### config.mk
export PLATFORM = asap7
export DESIGN_NAME = nand_logic_pipe_flat
export DESIGN_NICKNAME = d
export VERILOG_FILES = /design/src/rtl/nand_logic_pipe_if.sv /design/src/rtl/nand_logic_pipe.sv /design/src/flat_wrapper.sv
export SDC_FILE = /design/constraint.sdc
export NUM_CORES = 1
export LEC_CHECK = 0
export ABC_AREA = 1
export BUFFER_PORTS_ARGS = -buffer_cell BUFx2_ASAP7_75t_R
export CELL_PAD_IN_SITES_DETAIL_PLACEMENT = 1
export CELL_PAD_IN_SITES_GLOBAL_PLACEMENT = 2
export CORE_MARGIN = 2
export CORE_UTILIZATION = 30
export CORNER = BC
export CTS_BUF_LIST = BUFx8_ASAP7_75t_R
export CTS_CLUSTER_SIZE = 8
export DETAILED_ROUTE_END_ITERATION = 12
export PLACE_DENSITY_LB_ADDON = 0.3
export SLEW_MARGIN = 20
export SYNTH_ARGS = -nofsm -noshare
export SYNTH_HDL_FRONTEND = slang
export SYNTH_SLANG_ARGS = --single-unit
### constraint.sdc
# times in ps, capacitances in fF
create_clock -name clk -period 200 [get_ports clk]
set_input_delay 0 -clock clk [delete_from_list [all_inputs] [get_ports clk]]
set_output_delay 0 -clock clk [all_outputs]
set_load 3 [all_outputs]
### src/rtl/nand_logic_pipe_if.sv
// Purpose: operand/result handshake bundle for nand_logic_pipe.
// Signals: in_valid/in_ready/a/b/op  - operand side (producer -> pipe)
//          out_valid/out_ready/out    - result side (pipe -> consumer)
//          txn_count                  - completed output transfers
// Modports: master = producer/consumer view, slave = pipeline view.
interface nand_logic_pipe_if #(
  parameter int unsigned WIDTH = 8
);
  logic             in_valid;
  logic             in_ready;
  logic [WIDTH-1:0] a;
  logic [WIDTH-1:0] b;
  logic [2:0]       op;
  logic             out_valid;
  logic             out_ready;
  logic [WIDTH-1:0] out;
  logic [15:0]      txn_count;

  modport master (
    output in_valid, a, b, op, out_ready,
    input  in_ready, out_valid, out, txn_count
  );

  modport slave (
    input  in_valid, a, b, op, out_ready,
    output in_ready, out_valid, out, txn_count
  );
endinterface

### src/rtl/nand_logic_pipe.sv
// Purpose: DEPTH-stage valid/ready pipeline computing a bitwise logic
//          operation (NAND by default) on WIDTH-bit operand pairs, with a
//          wrapping count of completed output transfers.
// Ports:   clk  - rising-edge clock
//          rst  - asynchronous active-high reset
//          bus  - nand_logic_pipe_if.slave (operands in, result out,
//                 in_ready is combinational through the ready chain)
module nand_logic_pipe #(
  parameter int unsigned WIDTH = 8,
  parameter int unsigned DEPTH = 2
) (
  input  logic               clk,
  input  logic               rst,
  nand_logic_pipe_if.slave   bus
);

  localparam int unsigned CNT_W = 16;

  localparam logic [2:0] OP_NAND = 3'b000;
  localparam logic [2:0] OP_AND  = 3'b001;
  localparam logic [2:0] OP_NOR  = 3'b010;
  localparam logic [2:0] OP_OR   = 3'b011;
  localparam logic [2:0] OP_XOR  = 3'b100;
  localparam logic [2:0] OP_XNOR = 3'b101;
  localparam logic [2:0] OP_NOTA = 3'b110;
  localparam logic [2:0] OP_RNAND = 3'b111;

  logic [WIDTH-1:0] w_res;
  logic             w_rnand;
  logic [WIDTH-1:0] r_d [DEPTH];
  logic             r_v [DEPTH];
  logic [DEPTH-1:0] w_v;
  logic [DEPTH-1:0] w_rdy;
  logic [CNT_W-1:0] r_txn;
  logic             w_out_xfer;

  assign w_rnand = ~(&bus.a);

  // Operation decode at the pipeline input.
  always_comb begin
    w_res = '0;
    case (bus.op)
      OP_NAND:  w_res = ~(bus.a & bus.b);
      OP_AND:   w_res = bus.a & bus.b;
      OP_NOR:   w_res = ~(bus.a | bus.b);
      OP_OR:    w_res = bus.a | bus.b;
      OP_XOR:   w_res = bus.a ^ bus.b;
      OP_XNOR:  w_res = ~(bus.a ^ bus.b);
      OP_NOTA:  w_res = ~bus.a;
      OP_RNAND: w_res = WIDTH'(w_rnand);
    endcase
  end

  genvar gi;
  generate
    for (gi = 0; gi < DEPTH; gi++) begin : g_stage
      logic             w_src_v;
      logic [WIDTH-1:0] w_src_d;

      assign w_v[gi] = r_v[gi];
      // Stage can load unless it and every stage after it are full and the
      // consumer is stalling (closed form of the ripple ready chain).
      assign w_rdy[gi] = bus.out_ready | ~(&w_v[DEPTH-1:gi]);

      if (gi == 0) begin : g_src_in
        assign w_src_v = bus.in_valid;
        assign w_src_d = w_res;
      end else begin : g_src_prev
        assign w_src_v = r_v[gi-1];
        assign w_src_d = r_d[gi-1];
      end

      // Data only moves with a valid token so bubbles do not disturb it.
      always_ff @(posedge clk or posedge rst) begin
        if (rst) begin
          r_v[gi] <= 1'b0;
          r_d[gi] <= '0;
        end else if (w_rdy[gi]) begin
          r_v[gi] <= w_src_v;
          if (w_src_v) begin
            r_d[gi] <= w_src_d;
          end
        end
      end
    end
  endgenerate

  assign w_out_xfer = r_v[DEPTH-1] & bus.out_ready;

  // Completed-transfer counter, wraps naturally at 2^16.
  always_ff @(posedge clk or posedge rst) begin
    if (rst) begin
      r_txn <= '0;
    end else if (w_out_xfer) begin
      r_txn <= r_txn + CNT_W'(1);
    end
  end

  assign bus.in_ready  = w_rdy[0];
  assign bus.out_valid = r_v[DEPTH-1];
  assign bus.out       = r_d[DEPTH-1];
  assign bus.txn_count = r_txn;

endmodule

### src/flat_wrapper.sv
// flat-port wrapper written by rule: the top's interface ports become plain ports
module nand_logic_pipe_flat 
#(
  parameter int unsigned WIDTH = 8,
  parameter int unsigned DEPTH = 2
)
  (clk, rst, bus_in_valid, bus_a, bus_b, bus_op, bus_out_ready, bus_in_ready, bus_out_valid, bus_out, bus_txn_count);
  nand_logic_pipe_if #(.WIDTH(WIDTH)) bus_i ();
  input  logic clk;
  input  logic rst;
  input wire logic [$bits(bus_i.in_valid)-1:0] bus_in_valid;
  input wire logic [$bits(bus_i.a)-1:0] bus_a;
  input wire logic [$bits(bus_i.b)-1:0] bus_b;
  input wire logic [$bits(bus_i.op)-1:0] bus_op;
  input wire logic [$bits(bus_i.out_ready)-1:0] bus_out_ready;
  output wire logic [$bits(bus_i.in_ready)-1:0] bus_in_ready;
  output wire logic [$bits(bus_i.out_valid)-1:0] bus_out_valid;
  output wire logic [$bits(bus_i.out)-1:0] bus_out;
  output wire logic [$bits(bus_i.txn_count)-1:0] bus_txn_count;
  assign bus_i.in_valid = bus_in_valid;
  assign bus_i.a = bus_a;
  assign bus_i.b = bus_b;
  assign bus_i.op = bus_op;
  assign bus_i.out_ready = bus_out_ready;
  assign bus_in_ready = bus_i.in_ready;
  assign bus_out_valid = bus_i.out_valid;
  assign bus_out = bus_i.out;
  assign bus_txn_count = bus_i.txn_count;
  nand_logic_pipe #(.WIDTH(WIDTH), .DEPTH(DEPTH)) u_core (.clk(clk), .rst(rst), .bus(bus_i));
endmodule
Yosys cells after proc, flatten, opt, wreduce, memory -nomap -nowiden

Cells that the tools add are included.

Bits in registers: 34
Input bits: 23
Output and inout port bits: 26

Add/sub/neg operators: 1
Equal/unequal tests: 7
Muxes and demuxes: 1
Bitwise logic cells: 13
Reduce and logical (&&, ||, !) cells: 5

Operator list:

| kind                  | count |
|---|---|
| $pmux 8 s8            | 1 |
| $not 8->8             | 4 |
| $add 16x1->16 const B | 1 |
| $eq 3x3->1 const B    | 4 |
| $and 8x8->8           | 1 |
| $or 8x8->8            | 1 |
| $reduce_and 8->1      | 1 |
| $xor 8x8->8           | 1 |
| $eq 3x2->1 const B    | 2 |
| $reduce_and 2->1      | 3 |
| $eq 3x1->1 const B    | 1 |
| $logic_not 3->1       | 1 |
| $not 1->1             | 3 |
| $or 1x1->1            | 2 |
| $and 1x1->1           | 1 |

Logic depth before layout (Yosys ltp)

Gate-level depths: netlist of run 1.

Word-level depth: 4
Mapped depth: 7
Mapped depth without buffers: 7

Least setup slack after synthesis of run 1

OpenSTA, ideal clock, no wires.

Path kind: register -> register
From: register u_core.r_v, in the netlist u_core.bus.out_valid
To: register u_core.r_txn[12], in the netlist u_core.bus.txn_count[12]
Data arrival time: 158.7 ps
Required time: 185.4 ps
Path slack: 26.8 ps
Cell stages (with the launch flop): 7
Path buffers: 0
Clock period less this slack: 173.2 ps
Path through: DFFASRHQNx1 -> NOR2x2 -> NAND2x2 -> NOR2x2 -> AND2x4 -> NAND3x1 -> AND2x4

Word-level cells in the longest chain between the ends: 1

Ends and longest elaborated chain:

| element                           | RTL line              | RTL |
|---|---|---|
| from (decl)                       | nand_logic_pipe.sv:31 | `logic r_v [DEPTH];` |
| from (signal, indexed assignment) | nand_logic_pipe.sv:79 | `r_v[gi] <= w_src_v;` |
| $and 1x1->1                       | nand_logic_pipe.sv:88 | `assign w_out_xfer = r_v[DEPTH-1] & bus.out_ready;` |
| to (signal assigned)              | nand_logic_pipe.sv:95 | `r_txn <= r_txn + CNT_W'(1);` |
| to (decl)                         | nand_logic_pipe.sv:34 | `logic [CNT_W-1:0] r_txn;` |

Every way passes these cells.
A chain may end at the register's enable or synchronous reset.

Worst setup path in the final report of run 1

Ends and elaborated chain as after synthesis.

==> run_results.csv, run 1 <==
group,metric,value,unit
floorplan,die_h,14.9,um
detailed_routing,drc,0,
job,maxCapViolCount,0,
clock_network,cts_hold_buf,8,
sta,tightest_slew,78.7,ps
grt,grt_max_degree,35,
sta,clock.fmax,5490,MHz
worst_setup_path,rr_worst_depth,6,
synth,syn_area_per_cell,0.129,um^2
synth,synth_cell_type_count,28,
worst_setup_path,cp.depth,6,
sta,tns,0,ps
pwr,report.power.total,960,uW
finish,regArea,12.9,um^2
worst_setup_path,crit_family,"simple AND/OR/NAND/NOR gates",
synth,yosysTopAreaCell,"DFFASRHQNx1",
detailed_routing,first_pass_iters,2,
pwr,peakVddDrop,11800,uV
finish,diodes,0,
sta,fin_skew,1.65,ps
detailed_routing,drt_wl_total,682,um
detailed_routing,avgViaCountPerCell,5.29,
floorplan,start_util,31.2,%
worst_setup_path,cp.required,222,ps
synth,yosysTopAreaCellShare,36.3,%
detailed_routing,detail_route.iter0.violations,50,
finish,drive_gt1_share,33.9,%
worst_setup_path,worstSetupEndpointType,"flop",
synth,ys_seq_area_share,36.3,%
floorplan,core_area,114,um^2
sta,setup_violations,0,
floorplan,pin_count,49,
placement,hpwlAfterDp,595,um
clock_network,cts_buffers,5,
floorplan,die_w,14.9,um
worst_setup_path,crit_chain,"NOR2x2 -> NAND2x2 -> NOR2x2 -> AND2x4 -> NAND3x1 -> AND2x4",
worst_setup_path,cp.buffers_inverters,0,
clock_network,cts_sinks,34,
sta,slew_headroom,75.4,%
synth,synth-seq-cells,34,
synth,yosys-top-cells-area,"DFFASRHQNx1, NOR2x1, NAND2x1",
clock_network,clockBufferDepth,2,
clock_network,cts_resized,0,
clock_network,htree_levels,2,
worst_setup_path,worstSetupStartpointType,"flop",
worst_setup_path,critPathSlowestCell,"DFFASRHQNx1",
placement,portBuffers,48,
clock_network,postCtsSetupRepairBufs,0,
worst_setup_path,critPathMaxStageDelay,59,ps
synth,yosysMostFrequentCell,"NOR2x1",
grt,grt_pass1_wl,1170,um
worst_setup_path,cp_max_fo,5,
grt,first_global_vias,2412,
detailed_routing,vias,2379,
synth,synthesis.area,35.5,um^2
grt,grt_use_total,3.94,%
worst_setup_path,path_class,"reg -> reg",
floorplan,die_area,221,um^2
clock_network,clkSlewWorstSetupHoldPaths,11,ps
finish,syn2layout_area_growth,25.2,%
hold_path,min_path_type,"in -> async",
placement,gp_congestion,0.535,
sta,finalMaxSlewViolations,0,
synth,synthesis.instances,275,
detailed_routing,wl_per_cell,1.52,um
finish,multi_input_area,20.3,um^2
synth,yosysWarnings,1,
synth,synth_flop_cell,"DFFASRHQNx1",
sta,period_share,91.1,%
clock_network,insertion_delay,36,ps
synth,async_reset_ff_share,100,%
pwr,leakage,24.1,nW
synth,synth_commonest_cells,"NOR2x1, INVx1, DFFASRHQNx1, NAND2x1",
pwr,powerDensity,21600,mW/mm^2
floorplan,num_rows,39,
sta,hold_viol,0,
sta,rsz0062_at_grt,"false",
finish,fillers,736,
worst_setup_path,cp.arrival,204,ps
finish,fin_nets,394,
grt,overflow,0,
clock_network,cts_tree,"done",
clock_network,clock-root-buffer,"BUFx8",
sta,finalCriticalPeriod,182,ps
status,status,"finished clean",
detailed_routing,ant_nets,0,
layout by cell type (no fill, tap or decap):
master | synthesis | final
NAND3x1 | 5 | 5
INVx2 | 4 | 5
TIEHIx1 | 1 | 34
AND4x1 | 2 | 2
INVx1 | 41 | 42
AOI211x1 | 1 | 1
NAND2x1 | 31 | 31
OR3x1 | 2 | 2
OAI21x1 | 7 | 7
AND3x1 | 4 | 4
AOI21x1 | 12 | 12
NOR3x1 | 5 | 5
AND2x4 | 2 | 2
AO22x1 | 5 | 5
BUFx3 | 2 | 2
XOR2x2 | 9 | 9
XOR2x1 | 1 | 1
NAND3x2 | 1 | 1
BUFx2 | 0 | 56
OA21x2 | 11 | 11
DFFASRHQNx1 | 34 | 34
NAND2x2 | 5 | 5
OAI22x1 | 2 | 2
OR2x2 | 7 | 7
BUFx8 | 0 | 6
INVx4 | 1 | 1
AO21x1 | 17 | 17
NOR2x1 | 42 | 42
NOR2x2 | 4 | 4
AND2x2 | 17 | 17
cells by family after synthesis:
logic type / synth area share (%)
simple gates: 35.8
compound gates: 16.8
buf+inv: 6.45
flops: 36.3
xor+xnor: 4.56
other cells: 0.123
report_power, final:
part           switching, mW  leakage [nW]  internal (mW)  total, mW
Clock                 0.0876         0.962          0.138      0.225
Sequential            0.0455          4.10          0.309      0.355
Combinational          0.210          19.0          0.169      0.380
flip-flops by register name, summed over array words and instances (netlist names):
signal,count
u_core.bus.out_valid,1
u_core.bus.txn_count,16
u_core.g_stage.w_src_v,1
u_core.bus.out,8
u_core.g_stage.w_src_d,8
per-stage QoR:
stage          util (%)  setup WS (ps)  hold WS [ps]  instances  instance area (um^2)
4_1_cts            39.1           17.3         0.136        450                  44.5
3_5_place_dp       37.6           19.7          19.0        434                  42.7
6_report           39.1           17.7         0.172        450                  44.5
3_3_place_gp       37.6           22.3          18.5        434                  42.7
5_1_grt            39.1           9.92          1.54        450                  44.5
2_1_floorplan         -           26.8          1.31        308                  36.9
worst reg2reg max path, stage delays in order (launching register included):
cell         delay (ps)
DFFASRHQNx1          59
NOR2x2               20
NAND2x2              17
NOR2x2               18
AND2x4               22
NAND3x1              14
AND2x4               17
final cells by class:
class	count	share of cell area, %
multi-input combinational	192	45.6
sequential	34	29.0
clock inverter	2	0.230
tap	78	5.12
inverter	46	4.76
timing repair buffer	58	9.58
clock buffer	6	2.36
tie	34	3.35
per-layer routing:
layer	track usage (%)	wire [um]
M6	0	0
M7	0	0
M5	0.928	16
M2	8.24	284
M3	7.93	325
M4	2.08	55
path summary, 6_finish.rpt:
| kind | from | end | slack, ps |
|---|---|---|---|
| setup / recovery | u_core.bus.out_valid | u_core.bus.txn_count[12] | 18 |
| min in group clk | bus_a[6] | u_core.g_stage[1].w_src_d[6] | 0.9 |
| setup reg to reg | u_core.bus.out_valid | u_core.bus.txn_count[12] | 18 |
| max in group asynchronous | rst | u_core.bus.txn_count[8] | 178 |
| hold / removal | rst | u_core.bus.txn_count[3] | 0.2 |
| hold reg to reg | u_core.bus.txn_count[13] | u_core.bus.txn_count[13] | 40 |
No activity file was read; power rests on OpenSTA's default activity.
==> inputs of run 2 (changes only) <==
- clock period: 200 -> 230 ps (I/O delays scaled with it)
==> run_results.csv, run 2 (synthesis results as in run 1) <==
group,metric,value,unit
job,maxCapViolCount,0,
detailed_routing,detail_route.iter0.violations,30,
sta,slew_headroom,69.3,%
sta,finalCriticalPeriod,181,ps
clock_network,cts_tree,"done",
clock_network,cts_buffers,5,
grt,grt_pass1_wl,1150,um
status,violations,"hold timing",
grt,overflow,0,
finish,largest_reg_flops,16,
sta,rsz0062_at_grt,"false",
finish,layout_common_cells,"BUFx2, INVx1, NOR2x1",
placement,hpwlAfterDp,592,um
clock_network,cts_sinks,34,
pwr,intPower,516,uW
floorplan,start_util,31.2,%
clock_network,clock-root-buffer,"BUFx8",
sta,setup_violations,0,
pwr,sw_frac_of_total,36.4,%
worst_setup_path,startpoint,"u_core.bus.out_valid",
grt,grt_max_degree,35,
placement,placed_area,42.6,um^2
floorplan,num_rows,39,
finish,finalInstanceArea,44.1,um^2
status,status,"finished with violations",
detailed_routing,avgViaCountPerCell,5.23,
sta,period_share,78.7,%
placement,dp.cells,433,
detailed_routing,wl_per_cell,1.52,um
floorplan,core_area,114,um^2
floorplan,die_area,221,um^2
pwr,power_frac_seq,38.0,%
pwr,report.power.total,811,uW
grt,first_global_vias,2335,
sta,tns,0,ps
detailed_routing,drt_wl_total,678,um
clock_network,insertion_delay,35,ps
pwr,peakVddDrop,8330,uV
worst_setup_path,path_class,"reg -> reg",
finish,fin_cells,447,
clock_network,clockBufferDepth,2,
sta,whs,-0.226,ps
pwr,clockPowerShare,21.4,%
floorplan,die_h,14.9,um
sta,finalMaxSlewViolations,0,
sta,tightest_slew,98.2,ps
pwr,powerDensity,18400,mW/mm^2
grt,gr-usage-m2,8.65,%
grt,grt_use_total,3.89,%
grt,gr-usage-m4,1.69,%
worst_setup_path,regToRegEndpoint,"u_core.bus.txn_count[12]",
grt,grt.busiest_layer,"M2",
pwr,p_sw,296,uW
detailed_routing,drc,0,
detailed_routing,first_pass_iters,2,
sta,clock.fmax,5530,MHz
finish,drive_gt1_share,33.1,%
worst_setup_path,cp.arrival,203,ps
placement,gp_congestion,0.535,
placement,portBuffers,48,
pwr,leakage,23.8,nW
detailed_routing,ant_nets,0,
grt,grtUsagem3,7.48,%
finish,diodes,0,
worst_setup_path,crit_path_end,"u_core.bus.txn_count[12]",
sta,fin_skew,1.28,ps
worst_setup_path,cp_max_fo,5,
hold_path,min_path_type,"in -> async",
sta,hold_viol,1,
floorplan,die_w,14.9,um
clock_network,clkSlewWorstSetupHoldPaths,10,ps
finish,mostFrequentLayoutCell,"BUFx2",
worst_setup_path,worstSetupEndpointType,"flop",
pwr,combinationalPowerShare,40.6,%
worst_setup_path,rr_worst_depth,6,
clock_network,htree_levels,2,
finish,syn2layout_area_growth,24.2,%
clock_network,postCtsSetupRepairBufs,0,
detailed_routing,vias,2340,
worst_setup_path,cp.required,252,ps
worst_setup_path,r2r_start,"u_core.bus.out_valid",
worst_setup_path,rrSetupSlack,49,ps
finish,fin_nets,392,
worst_setup_path,worstSetupStartpointType,"flop",
floorplan,pin_count,49,
run 2: changes by cell type in the layout (fill, tap and decap cells not counted), sizes merged:
cell	before	now
BUF	64	61
run 2: repair_timing:
action / 4_1_cts / 5_1_grt
hold buffers: 7 / 0
endpoints found under the hold margin: 39 / 0
resized for setup: 0 / 0
run 2: power by group through the flow:
| stage | sequential [mW] | combinational (mW) | clock (mW) |
|---|---|---|---|
| 6_report | 0.308 | 0.329 | 0.174 |
| 3_3_place_gp | 0.313 | 0.331 | 0 |
| 4_1_cts | 0.309 | 0.336 | 0.178 |
| 3_5_place_dp | 0.313 | 0.333 | 0 |
| 2_1_floorplan | 0.310 | 0.253 | 0 |
| 5_1_grt | 0.312 | 0.350 | 0.185 |
run 2: routing by layer:
layer,routed length [um],up-vias
M4,43,18
M7,0,-
M5,20,0
M3,316,60
M2,297,1252
M1,-,1010
M6,0,0
run 2: final cells by class:
class,count,area [um^2]
multi-input cells,192,20.3
fillers,733,69.6
well taps,78,2.27
tie cells,34,1.49
clock inverters,2,0.0875
flip-flops and latches,34,12.9
clock buffers,5,0.875
repair buffers,56,4.10
inverters,46,2.11
run 2: through the flow:
step | hold slack (ps) | setup slack (ps) | util (%)
CTS | 0.0777 | 48.2 | 38.8
finish | -0.226 | 49.1 | 38.8
floorplan | 1.31 | 56.8 | -
global placement | 18.6 | 52.3 | 37.5
detailed placement | 18.6 | 49.1 | 37.5
global route | 0.494 | 41.3 | 38.8
run 2: worst min path at each step:
stage | from | end | slack (ps) | depth (start not counted)
after floorplan | bus_in_valid | u_core.g_stage[1].w_src_v | 1 | 1
after global placement | bus_in_valid | u_core.g_stage[1].w_src_v | 19 | 2
after detailed placement | bus_in_valid | u_core.g_stage[1].w_src_v | 19 | 2
after CTS | bus_out_ready | u_core.bus.out_valid | 0.08 | 4
after global routing | bus_out_ready | u_core.bus.out_valid | 0.5 | 4
final | rst | u_core.bus.txn_count[3] | -0.2 | 4
run 2: critical path, cell delays in order, from the launching register on:
cell	delay [ps]
DFFASRHQNx1	59
NOR2x2	20
NAND2x2	17
NOR2x2	18
AND2x4	21
NAND3x1	13
AND2x4	17
==> inputs of run 3 (changes only) <==
- clock period: 230 -> 171 ps (I/O delays scaled with it)
==> run_results.csv, run 3 (synthesis results as in run 1) <==
group,metric,value,unit
detailed_routing,drc,0,
clock_network,insertion_delay,36,ps
floorplan,core_area,114,um^2
hold_path,min-delay-start,"bus_a[4]",
detailed_routing,dr_wl_m4,45,um
finish,fin_cells,461,
clock_network,clockBufferDepth,2,
grt,grt_pass1_wl,1190,um
finish,layout_common_cells,"BUFx2, NOR2x1, INVx1",
finish,drive_gt1_share,36.6,%
pwr,report.power.total,1.16,mW
placement,gp_congestion,0.520,
status,status,"finished clean",
worst_setup_path,startpoint,"u_core.bus.out_valid",
worst_setup_path,rr_worst_depth,6,
pwr,peakVddDrop,10600,uV
placement,portBuffers,48,
clock_network,clock-root-buffer,"BUFx8",
clock_network,htree_levels,2,
grt,grt_use_total,4.07,%
sta,tightest_slew,72.6,ps
sta,period_share,98.8,%
worst_setup_path,worstSetupEndpointType,"flop",
worst_setup_path,rrSetupSlack,2,ps
floorplan,die_w,14.9,um
hold_path,holdPathEnd,"u_core.g_stage[1].w_src_d[4]",
detailed_routing,avgViaCountPerCell,5.41,
job,maxCapViolCount,0,
placement,dp.cells,440,
detailed_routing,detail_route.iter0.violations,59,
hold_path,holdPathStages,5,
sta,finalMaxSlewViolations,0,
grt,grt_max_degree,28,
pwr,powerDensity,25200,mW/mm^2
finish,diodes,0,
grt,overflow,0,
finish,fillers,766,
sta,hold_viol,0,
worst_setup_path,r2r_start,"u_core.bus.out_valid",
grt,first_global_vias,2366,
finish,fin_nets,405,
worst_setup_path,regToRegEndpoint,"u_core.bus.txn_count[12]",
clock_network,cts_tree,"done",
finish,largest_reg_flops,16,
clock_network,cts_sinks,34,
floorplan,die_h,14.9,um
finish,mostFrequentLayoutCell,"BUFx2",
sta,fin_skew,1.85,ps
worst_setup_path,worstSetupStartpointType,"flop",
detailed_routing,wl_per_cell,1.58,um
worst_setup_path,cp_max_fo,5,
clock_network,cts_buffers,5,
floorplan,die_area,221,um^2
sta,clock.fmax,5920,MHz
detailed_routing,m2_length,318,um
detailed_routing,vias,2496,
detailed_routing,drt_wl_total,729,um
pwr,leakage,25.3,nW
detailed_routing,maxUsedRoutingLayer,"M5",
detailed_routing,routed-wl-m3,331,um
placement,hpwlAfterDp,607,um
floorplan,start_util,31.2,%
sta,rsz0062_at_grt,"true",
hold_path,min_path_type,"in -> reg",
floorplan,pin_count,49,
worst_setup_path,path_class,"reg -> reg",
worst_setup_path,cp.arrival,192,ps
finish,syn2layout_area_growth,29.0,%
sta,slew_headroom,77.3,%
clock_network,clkSlewWorstSetupHoldPaths,11,ps
floorplan,num_rows,39,
detailed_routing,first_pass_iters,4,
detailed_routing,ant_nets,0,
sta,setup_violations,0,
sta,finalCriticalPeriod,169,ps
worst_setup_path,cp.required,194,ps
[run 3: changes by cell type in the layout (fill, tap and decap cells not counted)]
cell     previous run  this run
BUFx2              55        58
BUFx3               1         9
BUFx6f              0         2
BUFx8               5         6
INVx1              43        41
INVx2               4         5
INVx3               0         1
NAND3x1             5         4
NAND3x2             1         2
NOR3x1              5         4
NOR3x2              0         1
[run 3: metal layers]
| metal | up-vias | GRT usage, % |
|---|---|---|
| M5 | 0 | 1.80 |
| M6 | 0 | 0 |
| M1 | 1035 | - |
| M4 | 31 | 1.47 |
| M3 | 85 | 7.39 |
| M2 | 1345 | 9.29 |
| M7 | - | 0 |
[run 3: worst max-delay path by stage]
| stage | endpoint | slack [ps] | cells after the start |
|---|---|---|---|
| after floorplan | u_core.bus.txn_count[12] | 0.8 | 6 |
| after global placement | u_core.bus.txn_count[12] | 7 | 6 |
| after detailed placement | u_core.bus.txn_count[4] | 5 | 6 |
| after CTS | u_core.bus.txn_count[12] | 2 | 6 |
| after global routing | u_core.bus.txn_count[12] | -3 | 6 |
| final | u_core.bus.txn_count[12] | 2 | 6 |
[run 3: through the flow]
step	hold slack (ps)	setup TNS (ps)	util [%]	cell area [um^2]	setup WS [ps]
floorplan	1.31	0	-	37.1	0.845
CTS	0.134	0	39.9	45.4	2.40
detailed placement	9.94	0	38.2	43.5	4.61
global route	1.40	-3.94	40.3	45.8	-2.84
finish	0.485	0	40.3	45.8	2.09
global placement	9.46	0	38.2	43.5	6.53
[run 3: power breakdown]
group          switching, mW  leakage, nW  internal (mW)  total, mW
Sequential            0.0460         4.10          0.362      0.408
Clock                  0.105        0.962          0.161      0.267
Combinational          0.263         20.2          0.219      0.482
[run 3: timing repair]
action | in CTS | in global routing
hold buffers | 10 | 0
endpoints found under the setup margin | 0 | 6
endpoints found under the hold margin | 11 | 0
gates resized for setup | 0 | 3
setup buffers | 0 | 3
[run 3: critical path, stage by stage, from the launching register on]
cell	delay [ps]
DFFASRHQNx1	58
NOR2x2	15
NAND2x2	14
NOR2x2	16
AND2x4	22
NAND3x2	11
AND2x4	16
[run 3: final cells by class]
type / count / area [um^2] / share of cell area (%)
multi-input combinational: 192 / 20.5 / 44.9
sequential: 34 / 12.9 / 28.1
timing repair buffer: 69 / 5.31 / 11.6
tap: 78 / 2.27 / 4.97
inverter: 46 / 2.14 / 4.68
tie: 34 / 1.49 / 3.25
clock buffer: 6 / 1.05 / 2.29
clock inverter: 2 / 0.102 / 0.223
